The PDK used here is ASAP7 with modified .lib files: the timing, capacitance and power values were changed, while the .lef, .gds and wire RC files are unchanged. All results below are for the modified .lib, and differ from what the original PDK gives.

[src/rtl/sn74ls31_syncdly.sv]
// Clocked, tap-selectable delay stage with a non-retriggerable one-shot pulse
// on each delayed rising edge; sits behind the sn74ls31 delay elements.
module sn74ls31_syncdly #(
   parameter int unsigned DEPTH = 16,
   parameter int unsigned TAPW  = 4,
   parameter int unsigned PW    = 4,
   parameter int unsigned HO    = 2
) (
   input  logic            clk,
   input  logic            rst,
   input  logic            d,
   input  logic [TAPW-1:0] tap,
   input  logic            load,
   output logic            y,
   output logic            yn,
   output logic            pulse,
   output logic            busy
);

   localparam int unsigned CNT_MAX = (PW > HO) ? PW : HO;
   localparam int unsigned CNTW    = (CNT_MAX > 1) ? $clog2(CNT_MAX) : 1;

   localparam logic [TAPW-1:0] TAP_MAX = TAPW'(DEPTH - 1);
   localparam logic [CNTW-1:0] CNT_PW  = CNTW'(PW - 1);
   localparam logic [CNTW-1:0] CNT_HO  = CNTW'((HO > 0) ? HO - 1 : 0);
   localparam bit              HAS_HO  = (HO > 0);

   typedef enum logic [1:0] {
      S_IDLE    = 2'd0,
      S_PULSE   = 2'd1,
      S_HOLDOFF = 2'd2
   } state_t;

   logic [DEPTH-1:0] sr_q;
   logic [TAPW-1:0]  tap_q;
   logic [TAPW-1:0]  tap_clamped;
   logic             dly_prev;
   logic             sup;
   logic             rise;
   state_t           state_q;
   state_t           state_d;
   logic [CNTW-1:0]  cnt_q;
   logic [CNTW-1:0]  cnt_d;

   // Delay line: one stage per clock, d enters at stage 0
   always_ff @(posedge clk) begin
      if (rst) begin
         sr_q <= '0;
      end else begin
         sr_q <= {sr_q[DEPTH-2:0], d};
      end
   end

   // Out-of-range tap requests select the last stage
   always_comb begin
      tap_clamped = tap;
      if (tap > TAP_MAX) begin
         tap_clamped = TAP_MAX;
      end
   end

   // Tap register, previous-level history and post-load edge suppression
   always_ff @(posedge clk) begin
      if (rst) begin
         tap_q    <= '0;
         dly_prev <= 1'b0;
         sup      <= 1'b0;
      end else begin
         if (load) begin
            tap_q <= tap_clamped;
         end
         dly_prev <= y;
         sup      <= load;
      end
   end

   assign y    = sr_q[tap_q];
   assign yn   = ~y;
   // sup masks the apparent edge created when the tap moves onto a different level
   assign rise = y & ~dly_prev & ~sup;

   // FSM state register
   always_ff @(posedge clk) begin
      if (rst) begin
         state_q <= S_IDLE;
         cnt_q   <= '0;
      end else begin
         state_q <= state_d;
         cnt_q   <= cnt_d;
      end
   end

   // FSM next state; edges outside IDLE are dropped, never queued
   always_comb begin
      state_d = state_q;
      cnt_d   = cnt_q;
      case (state_q)
         S_IDLE: begin
            if (rise) begin
               state_d = S_PULSE;
               cnt_d   = CNT_PW;
            end
         end
         S_PULSE: begin
            if (cnt_q == '0) begin
               if (HAS_HO) begin
                  state_d = S_HOLDOFF;
                  cnt_d   = CNT_HO;
               end else begin
                  state_d = S_IDLE;
                  cnt_d   = '0;
               end
            end else begin
               cnt_d = cnt_q - CNTW'(1);
            end
         end
         S_HOLDOFF: begin
            if (cnt_q == '0) begin
               state_d = S_IDLE;
            end else begin
               cnt_d = cnt_q - CNTW'(1);
            end
         end
         default: begin
            state_d = S_IDLE;
            cnt_d   = '0;
         end
      endcase
   end

   // FSM outputs decoded straight from the state register
   always_comb begin
      pulse = 1'b0;
      busy  = 1'b0;
      case (state_q)
         S_PULSE: begin
            pulse = 1'b1;
            busy  = 1'b1;
         end
         S_HOLDOFF: begin
            busy = 1'b1;
         end
         default: begin
            pulse = 1'b0;
            busy  = 1'b0;
         end
      endcase
   end

endmodule

[config.mk]
export PLATFORM = asap7
export DESIGN_NAME = sn74ls31_syncdly
export DESIGN_NICKNAME = d
export VERILOG_FILES = /design/src/rtl/sn74ls31_syncdly.sv
export SDC_FILE = /design/constraint.sdc
export NUM_CORES = 1
export LEC_CHECK = 0
export BC_NLDM_LIB_FILES = /design/modified/asap7sc7p5t_AO_RVT_FF_nldm_211120.lib /design/modified/asap7sc7p5t_INVBUF_RVT_FF_nldm_220122.lib /design/modified/asap7sc7p5t_OA_RVT_FF_nldm_211120.lib /design/modified/asap7sc7p5t_SIMPLE_RVT_FF_nldm_211120.lib /design/modified/asap7sc7p5t_SEQ_RVT_FF_nldm_220123.lib
export BUFFER_PORTS_ARGS = -buffer_cell BUFx2_ASAP7_75t_R
export CAP_MARGIN = 25
export CORE_ASPECT_RATIO = 1.5
export CORE_MARGIN = 1
export CORE_UTILIZATION = 58
export CORNER = BC
export DETAILED_ROUTE_END_ITERATION = 8
export PLACE_DENSITY = 0.8
export SYNTH_ARGS = -nofsm -noshare
export SYNTH_HDL_FRONTEND = slang
export SYNTH_SLANG_ARGS = --single-unit
[constraint.sdc]
# times in ps, capacitances in fF
create_clock -name clk -period 390 [get_ports clk]
set_clock_uncertainty 20 [all_clocks]
set_input_delay 19.5 -clock clk [delete_from_list [all_inputs] [get_ports clk]]
set_output_delay 19.5 -clock clk [all_outputs]
set_load 2 [all_outputs]
[asap7_excerpts/config.mk]
# Excerpt of asap7/config.mk
# A value set with ?= is a default, which the design's own settings replace.
export DONT_USE_CELLS          = *x1p*_ASAP7* *xp*_ASAP7*
export DONT_USE_CELLS          += SDF* ICG*
export PLACE_DENSITY ?= 0.60
export MIN_ROUTING_LAYER       ?= M2
export MIN_CLK_ROUTING_LAYER   ?= M4
export MAX_ROUTING_LAYER       ?= M7
[asap7_excerpts/tech.lef]
# Excerpt of asap7/lef/asap7_tech_1x_201209.lef
LAYER M2
  TYPE ROUTING ;
  DIRECTION HORIZONTAL ;
  WIDTH 0.018 ;
  PITCH 0.045 0.036 ;
END M2
LAYER M3
  TYPE ROUTING ;
  DIRECTION VERTICAL ;
  PITCH 0.036 ;
  WIDTH 0.018 ;
END M3
LAYER M4
  TYPE ROUTING ;
  DIRECTION HORIZONTAL ;
  PITCH 0.048 ;
  WIDTH 0.024 ;
END M4
LAYER M5
  TYPE ROUTING ;
  DIRECTION VERTICAL ;
  PITCH 0.048 ;
  WIDTH 0.024 ;
END M5
LAYER M6
  TYPE ROUTING ;
  DIRECTION HORIZONTAL ;
  PITCH 0.064 ;
  WIDTH 0.032 ;
END M6
LAYER M7
  TYPE ROUTING ;
  DIRECTION VERTICAL ;
  PITCH 0.064 ;
  WIDTH 0.032 ;
  TYPE ROUTING ;
  DIRECTION VERTICAL ;
END M7
# Excerpt of asap7/lef/asap7sc7p5t_28_R_1x_220121a.lef
SITE asap7sc7p5t
  CLASS CORE ;
  SIZE 0.054 BY 0.270 ;
END asap7sc7p5t
[asap7_excerpts/setRC.tcl]
# Excerpt of asap7/setRC.tcl
# Resistance in kohm and capacitance in fF, per um of wire. Final timing uses extracted values instead.
set_layer_rc -layer M2 -resistance 4.62311E-02 -capacitance 1.84542E-01
set_layer_rc -layer M3 -resistance 3.63251E-02 -capacitance 1.53955E-01
set_layer_rc -layer M4 -resistance 2.03083E-02 -capacitance 1.89434E-01
set_layer_rc -layer M5 -resistance 1.93005E-02 -capacitance 1.71593E-01
set_layer_rc -layer M6 -resistance 1.18619E-02 -capacitance 1.76146E-01
set_layer_rc -layer M7 -resistance 1.25311E-02 -capacitance 1.47030E-01
set_wire_rc -signal -resistance 3.23151E-02 -capacitance 1.73323E-01
set_wire_rc -clock -resistance 5.13971E-02 -capacitance 1.44549E-01
[asap7_excerpts/modified/cells.lib]
/* modified .lib: these are not the original PDK's values */
/* Excerpt of the modified library that the flow read. Cells: for some kinds of gate, the type with
   the most total area after synthesis (run 1). Some cells of the worst setup path after layout (run
   1) are included. Delay tables are given for some arcs of that path, cut to the rows and columns
   near its slews and loads. Further tables are examples, with their first few index points only.
   Units and nominal conditions, the same in each file, are given once. Other cells, attributes and
   tables are omitted. */
/* /design/modified/asap7sc7p5t_AO_RVT_FF_nldm_211120.lib (modified) */
library (asap7sc7p5t_AO_RVT_FF_nldm_211120) {
  delay_model : table_lookup;
  capacitive_load_unit (1,ff);
  leakage_power_unit : "1pW";
  time_unit : "1ps";
  voltage_unit : "1V";
  nom_voltage : 0.77;
  lu_table_template (delay_template_7x7_x1) {
    variable_1 : input_net_transition;
    variable_2 : total_output_net_capacitance;
  }
  cell (AO21x2_ASAP7_75t_R) {
    area : 0.10206;
    pin (Y) {
      direction : output;
      function : "(A1 * A2) + (B)";
      timing () {
        related_pin : "A2";
        timing_sense : positive_unate;
        timing_type : combinational;
        cell_rise (delay_template_7x7_x1) {
          index_1 ("10, 20, 40");
          index_2 ("1.44, 2.88, 5.76");
          values ( \
            "30.9966, 35.6598, 43.8483", \
            "35.8627, 40.5754, 48.7266", \
            "42.9004, 47.6887, 56.0149" \
          );
        }
      }
    }
    pin (A1) {
      direction : input;
      capacitance : 0.508101;
    }
    pin (A2) {
      direction : input;
      capacitance : 0.521158;
    }
    pin (B) {
      direction : input;
      capacitance : 0.521365;
    }
  }
  cell (AOI221x1_ASAP7_75t_R) {
    area : 0.20412;
    leakage_power () {
      value : 35.4971;
    }
    pin (Y) {
      direction : output;
      function : "(!A1 * !B1 * !C) + (!A1 * !B2 * !C) + (!A2 * !B1 * !C) + (!A2 * !B2 * !C)";
    }
    pin (A1) {
      direction : input;
      capacitance : 0.800044;
    }
    pin (A2) {
      direction : input;
      capacitance : 0.762361;
    }
    pin (B1) {
      direction : input;
      capacitance : 0.802008;
    }
    pin (B2) {
      direction : input;
      capacitance : 0.768502;
    }
    pin (C) {
      direction : input;
      capacitance : 0.78174;
    }
  }
}
/* /design/modified/asap7sc7p5t_INVBUF_RVT_FF_nldm_220122.lib (modified) */
library (asap7sc7p5t_INVBUF_RVT_FF_nldm_211120) {
  lu_table_template (delay_template_7x7_x1) {
    variable_1 : input_net_transition;
    variable_2 : total_output_net_capacitance;
  }
  cell (BUFx2_ASAP7_75t_R) {
    area : 0.0729;
    leakage_power () {
      value : 55.6663;
    }
    pin (Y) {
      direction : output;
      function : "A";
      timing () {
        related_pin : "A";
        timing_sense : positive_unate;
        timing_type : combinational;
        cell_fall (delay_template_7x7_x1) {
          index_1 ("5, 10, 20");
          index_2 ("1.44, 2.88, 5.76");
          values ( \
            "17.0118, 19.819, 24.6647", \
            "19.0919, 21.9013, 26.7098", \
            "23.0614, 25.8818, 30.6937" \
          );
        }
      }
    }
    pin (A) {
      direction : input;
      capacitance : 0.582812;
    }
  }
  cell (INVx1_ASAP7_75t_R) {
    area : 0.04374;
    leakage_power () {
      value : 37.1825;
    }
    pin (Y) {
      direction : output;
      function : "!A";
    }
    pin (A) {
      direction : input;
      capacitance : 0.546973;
    }
  }
  cell (INVx3_ASAP7_75t_R) {
    area : 0.0729;
    pin (Y) {
      direction : output;
      function : "!A";
      timing () {
        related_pin : "A";
        timing_sense : negative_unate;
        timing_type : combinational;
        cell_rise (delay_template_7x7_x1) {
          index_1 ("80, 160, 320");
          index_2 ("1.44, 2.88");
          values ( \
            "13.8312, 18.1905", \
            "19.1628, 24.9229", \
            "27.1335, 34.7191" \
          );
        }
      }
    }
    pin (A) {
      direction : input;
      capacitance : 1.56756;
    }
  }
}
/* /design/modified/asap7sc7p5t_OA_RVT_FF_nldm_211120.lib (modified) */
library (asap7sc7p5t_OA_RVT_FF_nldm_211120) {
  lu_table_template (delay_template_7x7_x1) {
    variable_1 : input_net_transition;
    variable_2 : total_output_net_capacitance;
  }
  power_lut_template (power_template_7x7_x1) {
    variable_1 : input_transition_time;
    variable_2 : total_output_net_capacitance;
  }
  cell (OA31x2_ASAP7_75t_R) {
    area : 0.2187;
    leakage_power () {
      value : 95.9602;
    }
    pin (Y) {
      direction : output;
      function : "(A1 * B1) + (A2 * B1) + (A3 * B1)";
      timing () {
        related_pin : "A1";
        timing_sense : positive_unate;
        timing_type : combinational;
        cell_rise (delay_template_7x7_x1) {
          index_1 ("5, 10");
          index_2 ("1.44, 2.88, 5.76");
          values ( \
            "37.0499, 41.9617, 50.1811", \
            "39.3809, 44.3103, 52.5158" \
          );
        }
      }
      internal_power () {
        related_pin : "B1";
        when : "(!A1 * !A2 * A3)";
        rise_power (power_template_7x7_x1) {
          index_1 ("5, 10");
          index_2 ("1.44, 2.88");
          values ( \
            "0.336959, 0.347562", \
            "0.331421, 0.341845" \
          );
        }
      }
    }
    pin (A1) {
      direction : input;
      capacitance : 0.849867;
    }
    pin (A2) {
      direction : input;
      capacitance : 0.853614;
    }
    pin (A3) {
      direction : input;
      capacitance : 1.00806;
    }
    pin (B1) {
      direction : input;
      capacitance : 0.483863;
    }
  }
}
/* /design/modified/asap7sc7p5t_SIMPLE_RVT_FF_nldm_211120.lib (modified) */
library (asap7sc7p5t_SIMPLE_RVT_FF_nldm_250407) {
  lu_table_template (delay_template_7x7) {
    variable_1 : input_net_transition;
    variable_2 : total_output_net_capacitance;
  }
  power_lut_template (power_template_7x7) {
    variable_1 : input_transition_time;
    variable_2 : total_output_net_capacitance;
  }
  cell (AND2x2_ASAP7_75t_R) {
    area : 0.08748;
    cell_leakage_power : 99.6146;
    leakage_power () {
      value : 99.6146;
    }
    pin (Y) {
      direction : output;
      function : "(A * B)";
      timing () {
        related_pin : "A";
        timing_sense : positive_unate;
        timing_type : combinational;
        cell_rise (delay_template_7x7) {
          index_1 ("5, 10, 20");
          index_2 ("1.44, 2.88");
          values ( \
            "14.953, 17.5134", \
            "15.9511, 18.509", \
            "17.7323, 20.3038" \
          );
        }
      }
    }
    pin (A) {
      direction : input;
      capacitance : 0.62208;
    }
    pin (B) {
      direction : input;
      capacitance : 0.634712;
    }
  }
  cell (MAJx2_ASAP7_75t_R) {
    area : 0.13122;
    cell_leakage_power : 115.173;
    leakage_power () {
      value : 115.173;
    }
    pin (Y) {
      direction : output;
      function : "(A * B) + (A * C) + (B * C)";
      timing () {
        related_pin : "A";
        timing_sense : positive_unate;
        timing_type : combinational;
        cell_rise (delay_template_7x7) {
          index_1 ("5, 10");
          index_2 ("1.44, 2.88, 5.76");
          values ( \
            "17.2482, 19.9167, 24.4818", \
            "18.7472, 21.4116, 25.9656" \
          );
        }
      }
    }
    pin (A) {
      direction : input;
      capacitance : 0.726098;
    }
    pin (B) {
      direction : input;
      capacitance : 1.37577;
    }
    pin (C) {
      direction : input;
      capacitance : 1.18477;
    }
  }
  cell (NAND2x1_ASAP7_75t_R) {
    area : 0.08748;
    cell_leakage_power : 72.2926;
    leakage_power () {
      value : 72.2926;
    }
    pin (Y) {
      direction : output;
      function : "(!A) + (!B)";
      timing () {
        related_pin : "A";
        timing_sense : negative_unate;
        timing_type : combinational;
        cell_rise (delay_template_7x7) {
          index_1 ("5, 10");
          index_2 ("0.72, 1.44, 2.88");
          values ( \
            "11.7875, 14.8309, 20.7469", \
            "14.2788, 17.3405, 23.2967" \
          );
        }
      }
    }
    pin (A) {
      direction : input;
      capacitance : 1.08977;
    }
    pin (B) {
      direction : input;
      capacitance : 1.09136;
    }
  }
  cell (NOR2x1_ASAP7_75t_R) {
    area : 0.08748;
    cell_leakage_power : 35.7809;
    leakage_power () {
      value : 35.7809;
    }
    pin (Y) {
      direction : output;
      function : "(!A * !B)";
      timing () {
        related_pin : "A";
        timing_sense : negative_unate;
        timing_type : combinational;
        cell_rise (delay_template_7x7) {
          index_1 ("5, 10, 20");
          index_2 ("0.72, 1.44");
          values ( \
            "11.7382, 15.0063", \
            "13.8466, 17.219", \
            "16.5629, 20.5838" \
          );
        }
      }
      internal_power () {
        related_pin : "B";
        rise_power (power_template_7x7) {
          index_1 ("5, 10");
          index_2 ("0.72, 1.44");
          values ( \
            "0.751782, 0.769156", \
            "0.732466, 0.746874" \
          );
        }
      }
    }
    pin (A) {
      direction : input;
      capacitance : 1.05676;
    }
    pin (B) {
      direction : input;
      capacitance : 1.07106;
    }
  }
  cell (OR3x1_ASAP7_75t_R) {
    area : 0.08748;
    cell_leakage_power : 69.8944;
    leakage_power () {
      value : 69.8944;
    }
    pin (Y) {
      direction : output;
      function : "(A) + (B) + (C)";
      timing () {
        related_pin : "A";
        timing_sense : positive_unate;
        timing_type : combinational;
        cell_rise (delay_template_7x7) {
          index_1 ("5, 10, 20");
          index_2 ("0.72, 1.44");
          values ( \
            "11.9826, 14.4793", \
            "13.6706, 16.1705", \
            "15.9763, 18.5122" \
          );
        }
      }
    }
    pin (A) {
      direction : input;
      capacitance : 0.522956;
    }
    pin (B) {
      direction : input;
      capacitance : 0.49055;
    }
    pin (C) {
      direction : input;
      capacitance : 0.517014;
    }
  }
  cell (XOR2x2_ASAP7_75t_R) {
    area : 0.16038;
    cell_leakage_power : 145.102;
    leakage_power () {
      value : 145.102;
    }
    pin (Y) {
      direction : output;
      function : "(A * !B) + (!A * B)";
      timing () {
        related_pin : "A";
        timing_sense : non_unate;
        timing_type : combinational;
        cell_rise (delay_template_7x7) {
          index_1 ("5, 10, 20");
          index_2 ("1.44, 2.88");
          values ( \
            "27.9304, 31.0563", \
            "29.7045, 32.8354", \
            "32.7901, 35.9236" \
          );
        }
      }
    }
    pin (A) {
      direction : input;
      capacitance : 0.806619;
    }
    pin (B) {
      direction : input;
      capacitance : 0.876209;
    }
  }
}
/* /design/modified/asap7sc7p5t_SEQ_RVT_FF_nldm_220123.lib (modified) */
library (asap7sc7p5t_SEQ_RVT_FF_nldm_220123) {
  lu_table_template (delay_template_7x7) {
    variable_1 : input_net_transition;
    variable_2 : total_output_net_capacitance;
  }
  power_lut_template (passive_power_template_7x1) {
    variable_1 : input_transition_time;
  }
  cell (DFFHQNx1_ASAP7_75t_R) {
    area : 0.2916;
    leakage_power () {
      value : 82.8839;
    }
    pin (QN) {
      direction : output;
      function : "IQN";
      timing () {
        related_pin : "CLK";
        timing_sense : non_unate;
        timing_type : rising_edge;
        cell_fall (delay_template_7x7) {
          index_1 ("10, 20, 40");
          index_2 ("5.76, 11.52, 23.04, 46.08");
          values ( \
            "60.7862, 78.0588, 109.969, 172.469", \
            "63.9602, 81.2682, 113.144, 175.644", \
            "68.5462, 85.8421, 117.734, 180.233" \
          );
        }
      }
    }
    pin (CLK) {
      direction : input;
      capacitance : 0.396728;
      internal_power () {
        when : "(!D * !QN)";
        fall_power (passive_power_template_7x1) {
          index_1 ("5, 10, 20");
          values ( \
            "0.810231, 0.803691, 0.79787" \
          );
        }
      }
    }
    pin (D) {
      direction : input;
      capacitance : 0.472226;
    }
    ff (IQN,IQNN) {
      clocked_on : "CLK";
      next_state : "!D";
    }
  }
}
# results with the modified .lib
* Yosys cells after proc, flatten, opt, wreduce, memory -nomap -nowiden
Index checks and enable logic that the tools add are counted.
** Cells by class
- Add/subtract/negate cells :: 1
- Magnitude comparators :: 1
- Equality and inequality tests :: 6
- Mux-type cells :: 12
- Bitwise logic cells :: 5
- Reductions and logical operators :: 5
** Operators by type and width (number)
- $mux W2 :: 6
- $pmux W2 S3 :: 2
- $ne A2 B2 Y1 const B :: 4
- $lt A4 B5 Y1 const B :: 1
- $bmux W1 S4 :: 1
- $logic_not A2 Y1 :: 2
- $mux W1 :: 3
- $not A1 Y1 :: 3
- $reduce_and A3 Y1 :: 1
- $and A1 B1 Y1 :: 2
- $eq A2 B1 Y1 const B :: 1
- $eq A2 B2 Y1 const B :: 1
- $reduce_and A2 Y1 :: 1
- $reduce_or A2 Y1 :: 1
- $sub A2 B1 Y2 const B :: 1
** Word-level totals
- Bits in registers :: 26
- Input bits :: 8
- Output and inout port bits :: 4
- Word-level logic and storage cells :: 36

* Depth between registers and ports, before layout
Gate-level depths: netlist (run 1).
- Depth in word-level cells :: 6
- Mapped depth :: 6
- Depth with buffers taken out :: 5

* Least setup slack after synthesis (run 1)
Ideal clock, no wire load.
- Path type :: register -> register
- Start point :: reg tap_q[0]
- End point :: reg cnt_q[1]
- Setup time :: 17.1 ps
- Arrival :: 266.5 ps
- Required time :: 352.9 ps
- Path slack :: 86.4 ps
- Stages on the path, launching flop included :: 7
- Clock period less this slack :: 303.6 ps
- Cell sequence :: DFFHQNx1 > BUFx6f > AND2x4 > AO21x2 > AOI221x1 > AO22x1 > OA31x2
** Between the ends
- Longest elaborated chain between the ends :: 6
** Ends and longest elaborated chain
- start, declared :: line 35 : logic [TAPW-1:0] tap_q;
- start signal, assigned :: line 70 : tap_q <= tap_clamped;
- $bmux W1 S4 :: line 77 : assign y = sr_q[tap_q];
- $mux W1 (implied by the code) :: line 77
- $and A1 B1 Y1 (2 in a row) :: line 80 : assign rise = y & ~dly_prev & ~sup;
- $ne A2 B2 Y1 (no source line)
- $reduce_and A2 Y1 (no source line)
- end signal, assigned :: line 89 : cnt_q <= cnt_d;
- end, declared :: line 42 : logic [CNTW-1:0] cnt_q;
Every way passes these cells. The select of a mux whose other input is x is not followed.
A chain may end at the register's enable or synchronous reset.

* Final worst setup path (run 1)
- Start point :: reg tap_q[0]
- End point :: out y
** Between the ends
- Longest elaborated chain between the ends :: 2
** Ends and longest elaborated chain
- $bmux W1 S4 :: line 77
- $mux W1 (implied by the code) :: line 77
- end, declared :: line 14 : output logic y,
Every way passes these cells. The select of a mux whose other input is x is not followed.

* Use of the excerpt's cells after synthesis (run 1)
** Cells by type
- DFFHQNx1 :: number 26, area of all instances 7.582 um2
- NOR2x1 :: number 16, area of all instances 1.400 um2
- OA31x2 :: number 5, area of all instances 1.094 um2
- NAND2x1 :: number 10, area of all instances 0.875 um2
- AOI221x1 :: number 4, area of all instances 0.816 um2
- AND2x2 :: number 9, area of all instances 0.787 um2
- BUFx2 :: number 10, area of all instances 0.729 um2
- INVx1 :: number 13, area of all instances 0.569 um2
- OR3x1 :: number 3, area of all instances 0.262 um2
- XOR2x2 :: number 1, area of all instances 0.160 um2
- MAJx2 :: number 1, area of all instances 0.131 um2
- AO21x2 :: number 1, area of all instances 0.102 um2
- INVx3 :: number 1, area of all instances 0.073 um2
- other types (13) :: number 25, area of all instances 2.945 um2
- all cells :: number 125, area of all instances 17.525 um2

* Slew, load and delay along the final worst setup path (run 1)
With extracted wires. A load is pins plus wire; the timer also models wire resistance, so a delay can differ from the table's value at that load.
** Launch
- Path type :: register -> output
- Clock arrival at the launching flip-flop :: 43.3 ps
** Arcs
- DFFHQNx1 :: arc CLK to QN, edge in and out rise to fall, wire delay to the input 0.0 ps, input transition 30.4 ps, load capacitance 13.11 fF, arc delay 87.2 ps
- INVx3 :: arc A to Y, edge in and out fall to rise, wire delay to the input 1.4 ps, input transition 88.9 ps, load capacitance 2.47 fF, arc delay 17.6 ps
- AO21x2 :: arc A2 to Y, edge in and out rise to rise, wire delay to the input 0.1 ps, input transition 22.0 ps, load capacitance 0.90 fF, arc delay 34.8 ps
- AOI221x1 :: arc A2 to Y, edge in and out rise to fall, wire delay to the input 0.1 ps, input transition 13.3 ps, load capacitance 3.38 fF, arc delay 46.7 ps
- AOI22x1 :: arc A2 to Y, edge in and out fall to rise, wire delay to the input 0.2 ps, input transition 77.5 ps, load capacitance 3.92 fF, arc delay 64.6 ps
- INVx1 :: arc A to Y, edge in and out rise to fall, wire delay to the input 0.3 ps, input transition 81.5 ps, load capacitance 0.62 fF, arc delay 11.7 ps
- BUFx2 :: arc A to Y, edge in and out fall to fall, wire delay to the input 0.0 ps, input transition 17.0 ps, load capacitance 2.19 fF, arc delay 23.2 ps
** At the end point
- Arrival :: 331.5 ps
- Required time :: 350.5 ps
- Path slack :: 19.0 ps

# results with the modified .lib
==> results by group, run 1 <==
Power and ir drop
  • P_int: 0.1730 mW
  • PwrDens: 11260 nW/um^2
  • Total leakage power: 7.662 nW
  • VDD IR-drop max: 3610 uV
  • Flop pwr share: 57.0%
  • Net Sw Frac: 22.69%
  • Clock power frac: 17.1%
  • Net Sw Power: 0.05077 mW
  • Comb pwr share: 25.9%

Placed design
  • Final GP Congestion: 0.5000
  • Pre-CTS setup slack: 71.29 ps
  • PortBufs: 11
  • DP Wirelength: 199.7 microns

GRT
  • Global-route wire length before repair: 438 microns
  • Largest net degree at the start of global routing: 19
  • Vias in the first global route: 1055
  • GR Overflow Total: 0
  • GRT Total Usage: 6.032%

Drt
  • First-pass DRT Iterations: 3
  • Final ANT Viol Nets: 0
  • Drt drc: 0
  • Detailed Route Iter0 Violations: 27
  • Routed len/inst: 1.342 microns
  • Routed WL: 251 microns
  • Vias post-DR: 1023
  • Vias per cell: 5.471

STA
  • Fmax: 2695 MHz
  • Tmin final: 371.0 ps
  • WHS: 5.859 ps
  • Max Slew Vio Count: 0
  • Setup slack after layout: 18.96 ps
  • Tightest Pin Transition: 101.5 ps
  • RSZ-0062 raised after global routing: no
  • Final hold vios: 0
  • Fin crit share: 95.14%
  • Final setup vio count: 0
  • Total Neg Setup Slack: 0 ps
  • Max-slew headroom: 68.29%

Synth
  • Leading area contributor after synthesis: DFFHQNx1
  • FFs w/ async S/R, synth: 0%
  • Synth unique cells: 26
  • Ys flop type: DFFHQNx1
  • Number of synthesized register bits: 26
  • Syn nets: 133
  • Yosys warnings: 1
  • Mean Syn Cell Area: 0.1402 sq um
  • Area contributors post-synth: DFFHQNx1, NOR2x1, OA31x2
  • Post-Syn Area: 17.53 sq um
  • Sequential area share after synthesis: 43.26%
  • Post-synth top area share: 43.26%
  • Most frequent cell after synthesis: DFFHQNx1
  • Commonest cells post-synth: DFFHQNx1, NOR2x1, INVx1
  • Cells after synthesis: 125

Die
  • Initial Utilization: 61.08%
  • Die H: 8.732 microns
  • Rows: 24
  • IO Pins: 12
  • Core Region: 28.69 sq um
  • Die outline width: 6.488 microns
  • Die area: 56.65 sq um

Final layout
  • Antenna Cells: 0
  • Share of layout cells above drive strength 1: 40.29%
  • Area Growth Syn to Fin: 13.40%
  • Nets: 149

Critical path
  • Startpoint types: register
  • Worst Setup End Kind: primary output
  • R2R Setup Slk: 68 ps
  • Worst-path fanout max: 14
  • Worst Path Arrival: 332 ps
  • R2R depth: 5
  • Critical path class: reg2out
  • Worst Setup EP: y
  • Critical Path Source: tap_q[0]
  • RR Endpoint: cnt_q[1]
  • Worst endpoint required time: 351 ps
  • RR Startpoint: tap_q[0]

Clock network
  • H-tree depth: 1
  • CTS Buf Count: 3
  • Post-CTS sizing: 0
  • Clock Latency Late Sink: 43 ps
  • Root buf cell: BUFx2
  • Max clock buf depth: 2
  • Worst-path clk slew: 30 ps
  • Clock Sinks: 26
  • TritonCTS clock tree: done

Worst hold path
  • Worst hold-check path type: in2reg

Run
  • Max-cap violations: 0

Run status
  • Status: finished clean
[area by class of cell]
cell class / count / area (sq um)
flip-flops and latches: 26 / 7.582
repair buffers: 22 / 1.604
clock buffers: 3 / 0.2187
fillers: 155 / 8.821
inverters: 14 / 0.6415
multi-input cells: 74 / 8.427
well taps: 48 / 1.400
[power by group through the flow]
stage          clock network, mW  registers, mW  logic (mW)
2_1_floorplan                  0          0.126      0.0557
3_3_place_gp                   0          0.132      0.0537
3_5_place_dp                   0          0.132      0.0547
4_1_cts                   0.0387          0.128      0.0580
5_1_grt                   0.0408          0.128      0.0599
6_report                  0.0382          0.128      0.0579
[kinds of logic after synthesis]
family	synth area share, %
simple gates	22.71
buf+inv	8.652
compound gates	23.71
fa+ha+maj	0.7488
flops	43.26
xor+xnor	0.9151
[worst min path at each step]
stage                       from        to  slack, ps  cells after the start
after detailed placement       d   sr_q[0]         15                      2
final                     tap[3]  tap_q[3]          6                      3
after global routing      tap[3]  tap_q[3]          4                      3
after CTS                 tap[0]  tap_q[0]          5                      3
after global placement         d   sr_q[0]         15                      2
after floorplan                d   sr_q[0]        0.2                      1
[through the flow]
stage / utilization (%) / instances / power, mW / area [sq um]
floorplan: - / 125 / 0.1816 / 17.53
global placement: 65.70 / 173 / 0.1855 / 18.85
detailed placement: 65.70 / 173 / 0.1867 / 18.85
finish: 69.26 / 187 / 0.2237 / 19.87
CTS: 69.26 / 187 / 0.2244 / 19.87
global route: 69.26 / 187 / 0.2291 / 19.87
[critical path: stages, from the launching register on]
cell and delay (ps):
DFFHQNx1 87, INVx3 18, AO21x2 35, AOI221x1 47
AOI22x1 65, INVx1 12, BUFx2 23
[registers in the layout, indices dropped and copies added (netlist names)]
register  count
state_q       2
tap_q         4
dly_prev      1
sr_q         16
cnt_q         2
sup           1
[metal layers]
layer  wire, microns  vias to the layer above  GRT usage (%)
M7                 0                        -              0
M6                 0                        0              0
M5                11                        0          2.493
M4                10                       14          1.636
M3               148                       24          14.62
M2                80                      546          9.980
M1                 -                      439              -
[cell usage in the layout (no fill, tap or decap), drive strengths merged]
master	n
OR3	3
AOI21	1
OA211	8
AOI211	2
NOR2	17
XOR2	1
AOI221	4
AO22	1
DFFHQN	26
BUF	25
AOI22	1
NAND2	10
AND3	2
AND2	10
MAJ	1
OR2	1
OA31	5
OA21	2
AND4	1
AO21	4
INV	14
[timing repair]
action                    CTS  global route
hold endpoints to repair   22             0
hold buffers               11             0
setup buffers               0             0
No activity file was read; power rests on OpenSTA's default activity.
==> run 2: changes to the inputs <==
BUFFER_PORTS_ARGS = default   (was -buffer_cell BUFx2_ASAP7_75t_R)
CORE_UTILIZATION = 60   (was 58)
DONT_BUFFER_PORTS = 1   (was default)
PLACE_DENSITY = 0.78   (was 0.8)
# results with the modified .lib
==> results by group, run 2 (same netlist as run 1, synthesis figures left out) <==
Die
  • IO Pins: 12 (unchanged)
  • Die outline width: 6.412 microns (was 6.488 microns)
  • Die area: 55.26 sq um (was 56.65 sq um)
  • Die H: 8.618 microns (was 8.732 microns)
  • Rows: 24 (unchanged)
  • Initial Utilization: 61.83% (was 61.08%)
  • Core Region: 28.34 sq um (was 28.69 sq um)

Power and ir drop
  • PwrDens: 11440 nW/um^2 (was 11260 nW/um^2)
  • VDD IR-drop max: 3491 uV (was 3610 uV)
  • Total leakage power: 7.633 nW (was 7.662 nW)

Final layout
  • Share of layout cells above drive strength 1: 39.42% (was 40.29%)
  • Commonest non-fill, non-tap cell in the layout: DFFHQNx1 (unchanged)
  • Area Growth Syn to Fin: 12.56% (was 13.40%)
  • Most flops, register: sr_q (unchanged)
  • Nets: 146 (was 149)
  • Max reg flops: 16 (unchanged)
  • Antenna Cells: 0 (unchanged)
  • Commonest cells after routing, fill and taps aside: DFFHQNx1, BUFx2, NOR2x1, INVx1, NAND2x1 (unchanged)
  • Finished Cell Area: 19.73 sq um (was 19.87 sq um)
  • Largest registers: sr_q (16), tap_q (4) (unchanged)

Clock network
  • Clock Latency Late Sink: 46 ps (was 43 ps)
  • Clock Sinks: 26 (unchanged)
  • Worst-path clk slew: 32 ps (was 30 ps)
  • H-tree depth: 1 (unchanged)
  • CTS Buf Count: 3 (unchanged)
  • Root buf cell: BUFx2 (unchanged)
  • TritonCTS clock tree: done (unchanged)
  • Max clock buf depth: 2 (unchanged)

Placed design
  • Pre-CTS setup slack: 72.10 ps (was 71.29 ps)
  • DP Wirelength: 183.7 microns (was 199.7 microns)
  • DP Area: 18.05 sq um (was 18.85 sq um)
  • Final GP Congestion: 0.5017 (was 0.5000)
  • PortBufs: 0 (was 11)

Critical path
  • Critical path, cell by cell: INVx3 > AO21x2 > AOI221x1 > AOI22x1 > INVx1 (was INVx3 > AO21x2 > AOI221x1 > AOI22x1 > INVx1 > BUFx2)
  • Critical path class: reg2out (unchanged)
  • Worst-path fanout max: 14 (unchanged)
  • CP max-delay cell: DFFHQNx1 (unchanged)
  • Worst Setup End Kind: primary output (unchanged)
  • Worst endpoint required time: 351 ps (about the same)
  • Largest stage delay on the critical path: 87 ps (about the same)
  • Worst Path Arrival: 331 ps (was 332 ps)
  • Startpoint types: register (unchanged)

STA
  • Tmin final: 370.1 ps (was 371.0 ps)
  • Total Neg Setup Slack: 0 ps (unchanged)
  • RSZ-0062 raised after global routing: no (unchanged)
  • Final hold vios: 0 (unchanged)
  • Tightest Pin Transition: 100.4 ps (was 101.5 ps)
  • Setup slack after layout: 19.87 ps (was 18.96 ps)
  • Max Slew Vio Count: 0 (unchanged)
  • Final setup vio count: 0 (unchanged)
  • Fin crit share: 94.90% (was 95.14%)
  • Max-slew headroom: 68.62% (was 68.29%)
  • Fmax: 2702 MHz (was 2695 MHz)

Drt
  • Vias post-DR: 1013 (was 1023)
  • Routed WL: 252 microns (was 251 microns)
  • Detailed Route Iter0 Violations: 7 (was 27)
  • Routed len/inst: 1.362 microns (was 1.342 microns)
  • Drt drc: 0 (unchanged)
  • Vias per cell: 5.476 (was 5.471)
  • Final ANT Viol Nets: 0 (unchanged)
  • First-pass DRT Iterations: 4 (was 3)

GRT
  • GR Overflow Total: 0 (unchanged)
  • Largest net degree at the start of global routing: 19 (unchanged)
  • Global-route wire length before repair: 440 microns (was 438 microns)
  • Vias in the first global route: 1057 (was 1055)
  • GRT Total Usage: 6.144% (was 6.032%)

Run
  • Max-cap violations: 0 (unchanged)

Worst hold path
  • Worst hold-check path type: in2reg (unchanged)

Run status
  • Status: finished clean (unchanged)
==> run 2: cell types whose count changed in the layout (fill, tap and decap cells not counted), sizes merged <==
cell / delta
INV: +1
BUF: -3
==> run 2: where the power goes <==
| group | internal, mW | switching (mW) | total, mW | leakage [nW] |
|---|---|---|---|---|
| registers | 0.119 | 0.00909 | 0.128 | 2.33 |
| logic | 0.0361 | 0.0181 | 0.0542 | 5.16 |
| clock network | 0.0181 | 0.0256 | 0.0438 | 0.139 |
| total | 0.173 | 0.0528 | 0.226 | 7.63 |
==> run 2: path summary, 6_finish.rpt <==
kind,startpoint,end,slack (ps),cells past startpoint
worst max-delay path,tap_q[0],y,20,5
worst max register to register,tap_q[0],cnt_q[1],71,5
worst min register to register,sr_q[7],sr_q[8],27,1
worst min-delay path,tap[1],tap_q[1],6,3
==> run 2: cell type report <==
cell class | count | area (sq um)
fill | 141 | 8.617
timing repair buffer | 19 | 1.385
inverter | 14 | 0.6415
clock buffer | 3 | 0.2187
sequential | 26 | 7.582
multi-input combinational | 74 | 8.427
clock inverter | 1 | 0.07290
tap | 48 | 1.400
==> run 2: timing repair <==
| action | CTS | global route |
|---|---|---|
| setup endpoints to repair | 0 | 0 |
| setup buffers | 0 | 0 |
| resized for setup | 0 | 0 |
| hold endpoints to repair | 26 | 0 |
| hold buffers | 19 | 0 |
==> run 2: metrics by stage <==
step	hold WS [ps]	cells	utilization [%]	power (mW)
floorplan	0.1523	125	-	0.1816
global placement	-1.718	162	63.68	0.1780
detailed placement	-1.444	162	63.68	0.1784
CTS	5.104	185	69.60	0.2258
global route	5.626	185	69.60	0.2307
finish	6.172	185	69.60	0.2256
==> run 2: layer usage <==
metal / wire length (microns) / track usage, %
M4: 12 / 1.585
M6: 0 / 0
M3: 148 / 14.57
M5: 13 / 2.741
M2: 77 / 10.40
M7: 0 / 0
==> run 2: critical path, delay by kind of cell, from the launching register on <==
kind	cells	cell delay, ps
AOI/OAI and AO/OA	3	156
DFF	1	87
buffers and inverters	2	41
==> run 3: changes to the inputs <==
CORE_UTILIZATION = 50   (was 60)
GPL_ROUTABILITY_DRIVEN = 0   (was default)
PLACE_DENSITY = 0.64   (was 0.78)
# results with the modified .lib
==> results by group, run 3 (same netlist as run 1, synthesis figures left out) <==
Critical path
  • Critical path class: reg2out (unchanged)
  • Worst Setup EP: y (unchanged)
  • Largest stage delay on the critical path: 88 ps (was 87 ps)
  • Startpoint types: register (unchanged)
  • RR Startpoint: tap_q[0] (unchanged)
  • Worst-path fanout max: 14 (unchanged)
  • Critical path, cell by cell: INVx3 > AO21x2 > AOI221x1 > AOI22x1 > INVx1 (unchanged)
  • Worst Path Arrival: 327 ps (was 331 ps)
  • Worst endpoint required time: 351 ps (about the same)
  • RR Endpoint: cnt_q[1] (unchanged)
  • R2R depth: 5 (unchanged)
  • Critical Path Source: tap_q[0] (unchanged)
  • R2R Setup Slk: 72 ps (was 71 ps)
  • Worst Setup End Kind: primary output (unchanged)
  • CP max-delay cell: DFFHQNx1 (unchanged)

Die
  • Die H: 9.250 microns (was 8.618 microns)
  • Rows: 26 (was 24)
  • IO Pins: 12 (unchanged)
  • Core Region: 33.74 sq um (was 28.34 sq um)
  • Die outline width: 6.833 microns (was 6.412 microns)
  • Initial Utilization: 51.94% (was 61.83%)
  • Die area: 63.21 sq um (was 55.26 sq um)

Final layout
  • Commonest cells after routing, fill and taps aside: DFFHQNx1, BUFx2, NOR2x1, INVx1, NAND2x1 (unchanged)
  • Area Growth Syn to Fin: 12.81% (was 12.56%)
  • Most flops, register: sr_q (unchanged)
  • Share of layout cells above drive strength 1: 38.97% (was 39.42%)
  • Antenna Cells: 0 (unchanged)
  • Max reg flops: 16 (unchanged)
  • Commonest non-fill, non-tap cell in the layout: DFFHQNx1 (unchanged)
  • Largest registers: sr_q (16), tap_q (4) (unchanged)
  • Nets: 146 (unchanged)

Placed design
  • Pre-CTS setup slack: 68.85 ps (was 72.10 ps)
  • DP Wirelength: 185.6 microns (was 183.7 microns)
  • PortBufs: 0 (unchanged)

GRT
  • GRT Total Usage: 5.340% (was 6.144%)
  • Vias in the first global route: 1092 (was 1057)
  • Largest net degree at the start of global routing: 19 (unchanged)
  • Global-route wire length before repair: 418 microns (was 440 microns)
  • GR Overflow Total: 0 (unchanged)

Clock network
  • CTS Buf Count: 3 (unchanged)
  • Max clock buf depth: 2 (unchanged)
  • Hold-fix buffers, CTS: 19 (unchanged)
  • Clock Latency Late Sink: 44 ps (was 46 ps)
  • H-tree depth: 1 (unchanged)
  • Post-CTS sizing: 0 (unchanged)
  • Clock Sinks: 26 (unchanged)
  • Worst-path clk slew: 32 ps (about the same)
  • Root buf cell: BUFx2 (unchanged)
  • TritonCTS clock tree: done (unchanged)
  • Setup bufs post-CTS: 0 (unchanged)

Drt
  • Detailed Route Iter0 Violations: 18 (was 7)
  • M2 Wirelength: 87 microns (was 77 microns)
  • Vias post-DR: 993 (was 1013)
  • Routed len/inst: 1.287 microns (was 1.362 microns)
  • M3 routed WL: 131 microns (was 148 microns)
  • Routed WL: 242 microns (was 252 microns)
  • First-pass DRT Iterations: 4 (unchanged)
  • Vias per cell: 5.282 (was 5.476)
  • Routed wl M4: 12 microns (unchanged)
  • Drt drc: 0 (unchanged)
  • Final ANT Viol Nets: 0 (unchanged)

STA
  • Max-slew headroom: 68.45% (was 68.62%)
  • Max Slew Vio Count: 0 (unchanged)
  • Final setup vio count: 0 (unchanged)
  • Total Neg Setup Slack: 0 ps (unchanged)
  • RSZ-0062 raised after global routing: no (unchanged)
  • Final hold vios: 0 (unchanged)
  • Fmax: 2727 MHz (was 2702 MHz)
  • Tmin final: 366.7 ps (was 370.1 ps)
  • Tightest Pin Transition: 101.0 ps (was 100.4 ps)
  • Setup slack after layout: 23.34 ps (was 19.87 ps)
  • Fin crit share: 94.02% (was 94.90%)

Run status
  • Status: finished clean (unchanged)

Power and ir drop
  • Total leakage power: 7.582 nW (was 7.633 nW)
  • PwrDens: 11150 nW/um^2 (was 11440 nW/um^2)
  • VDD IR-drop max: 4444 uV (was 3491 uV)
  • Overall Power: 0.2204 mW (was 0.2256 mW)

Run
  • Max-cap violations: 0 (unchanged)

Worst hold path
  • Hold Path Stages: 3 (unchanged)
  • Worst hold-check path type: in2reg (unchanged)
## run 3: cell count changes in the layout (fill, tap and decap cells not counted), sizes merged
cell  delta
INV      -1
## run 3: metal layers
metal | global-route usage, % | vias to the layer above | share of wire (%)
M3 | 11.61 | 20 | 54
M5 | 2.344 | 0 | 4.1
M4 | 1.966 | 11 | 5.0
M7 | 0 | - | 0
M2 | 9.775 | 529 | 36
M6 | 0 | 0 | 0
M1 | - | 433 | -
## run 3: critical path, delay by kind of cell (launching register included)
kind / cells / cell delay (ps)
AO/OA/AOI/OAI: 3 / 154
buffers and inverters: 2 / 40
flip-flops: 1 / 88
## run 3: how the worst min path moves through the flow
stage	from	slack [ps]	endpoint
floorplan	d	0.2	sr_q[0]
global placement	rst	-2	sr_q[1]
detailed placement	rst	-2	sr_q[2]
CTS	tap[2]	6	tap_q[2]
global route	tap[1]	6	tap_q[1]
finish	tap[1]	6	tap_q[1]
## run 3: per-stage QoR
step                hold WS (ps)  std cells  cell area (sq um)  util, %
floorplan                 0.1523        125              17.53        -
global placement          -2.408        166              18.17    53.85
detailed placement        -2.256        166              18.17    53.85
CTS                        6.458        188              19.77    58.60
global route               5.714        188              19.77    58.60
finish                     6.346        188              19.77    58.60
## run 3: layout make-up
class / count / area (sq um)
tap: 52 / 1.516
inverter: 14 / 0.6415
sequential: 26 / 7.582
multi-input combinational: 74 / 8.427
clock buffer: 3 / 0.2187
timing repair buffer: 19 / 1.385
fill: 185 / 13.97
## run 3: report_power, final
group	switching (mW)	internal, mW	total [mW]
clock network	0.0235	0.0154	0.0389
logic	0.0178	0.0360	0.0538
registers	0.00916	0.118	0.128
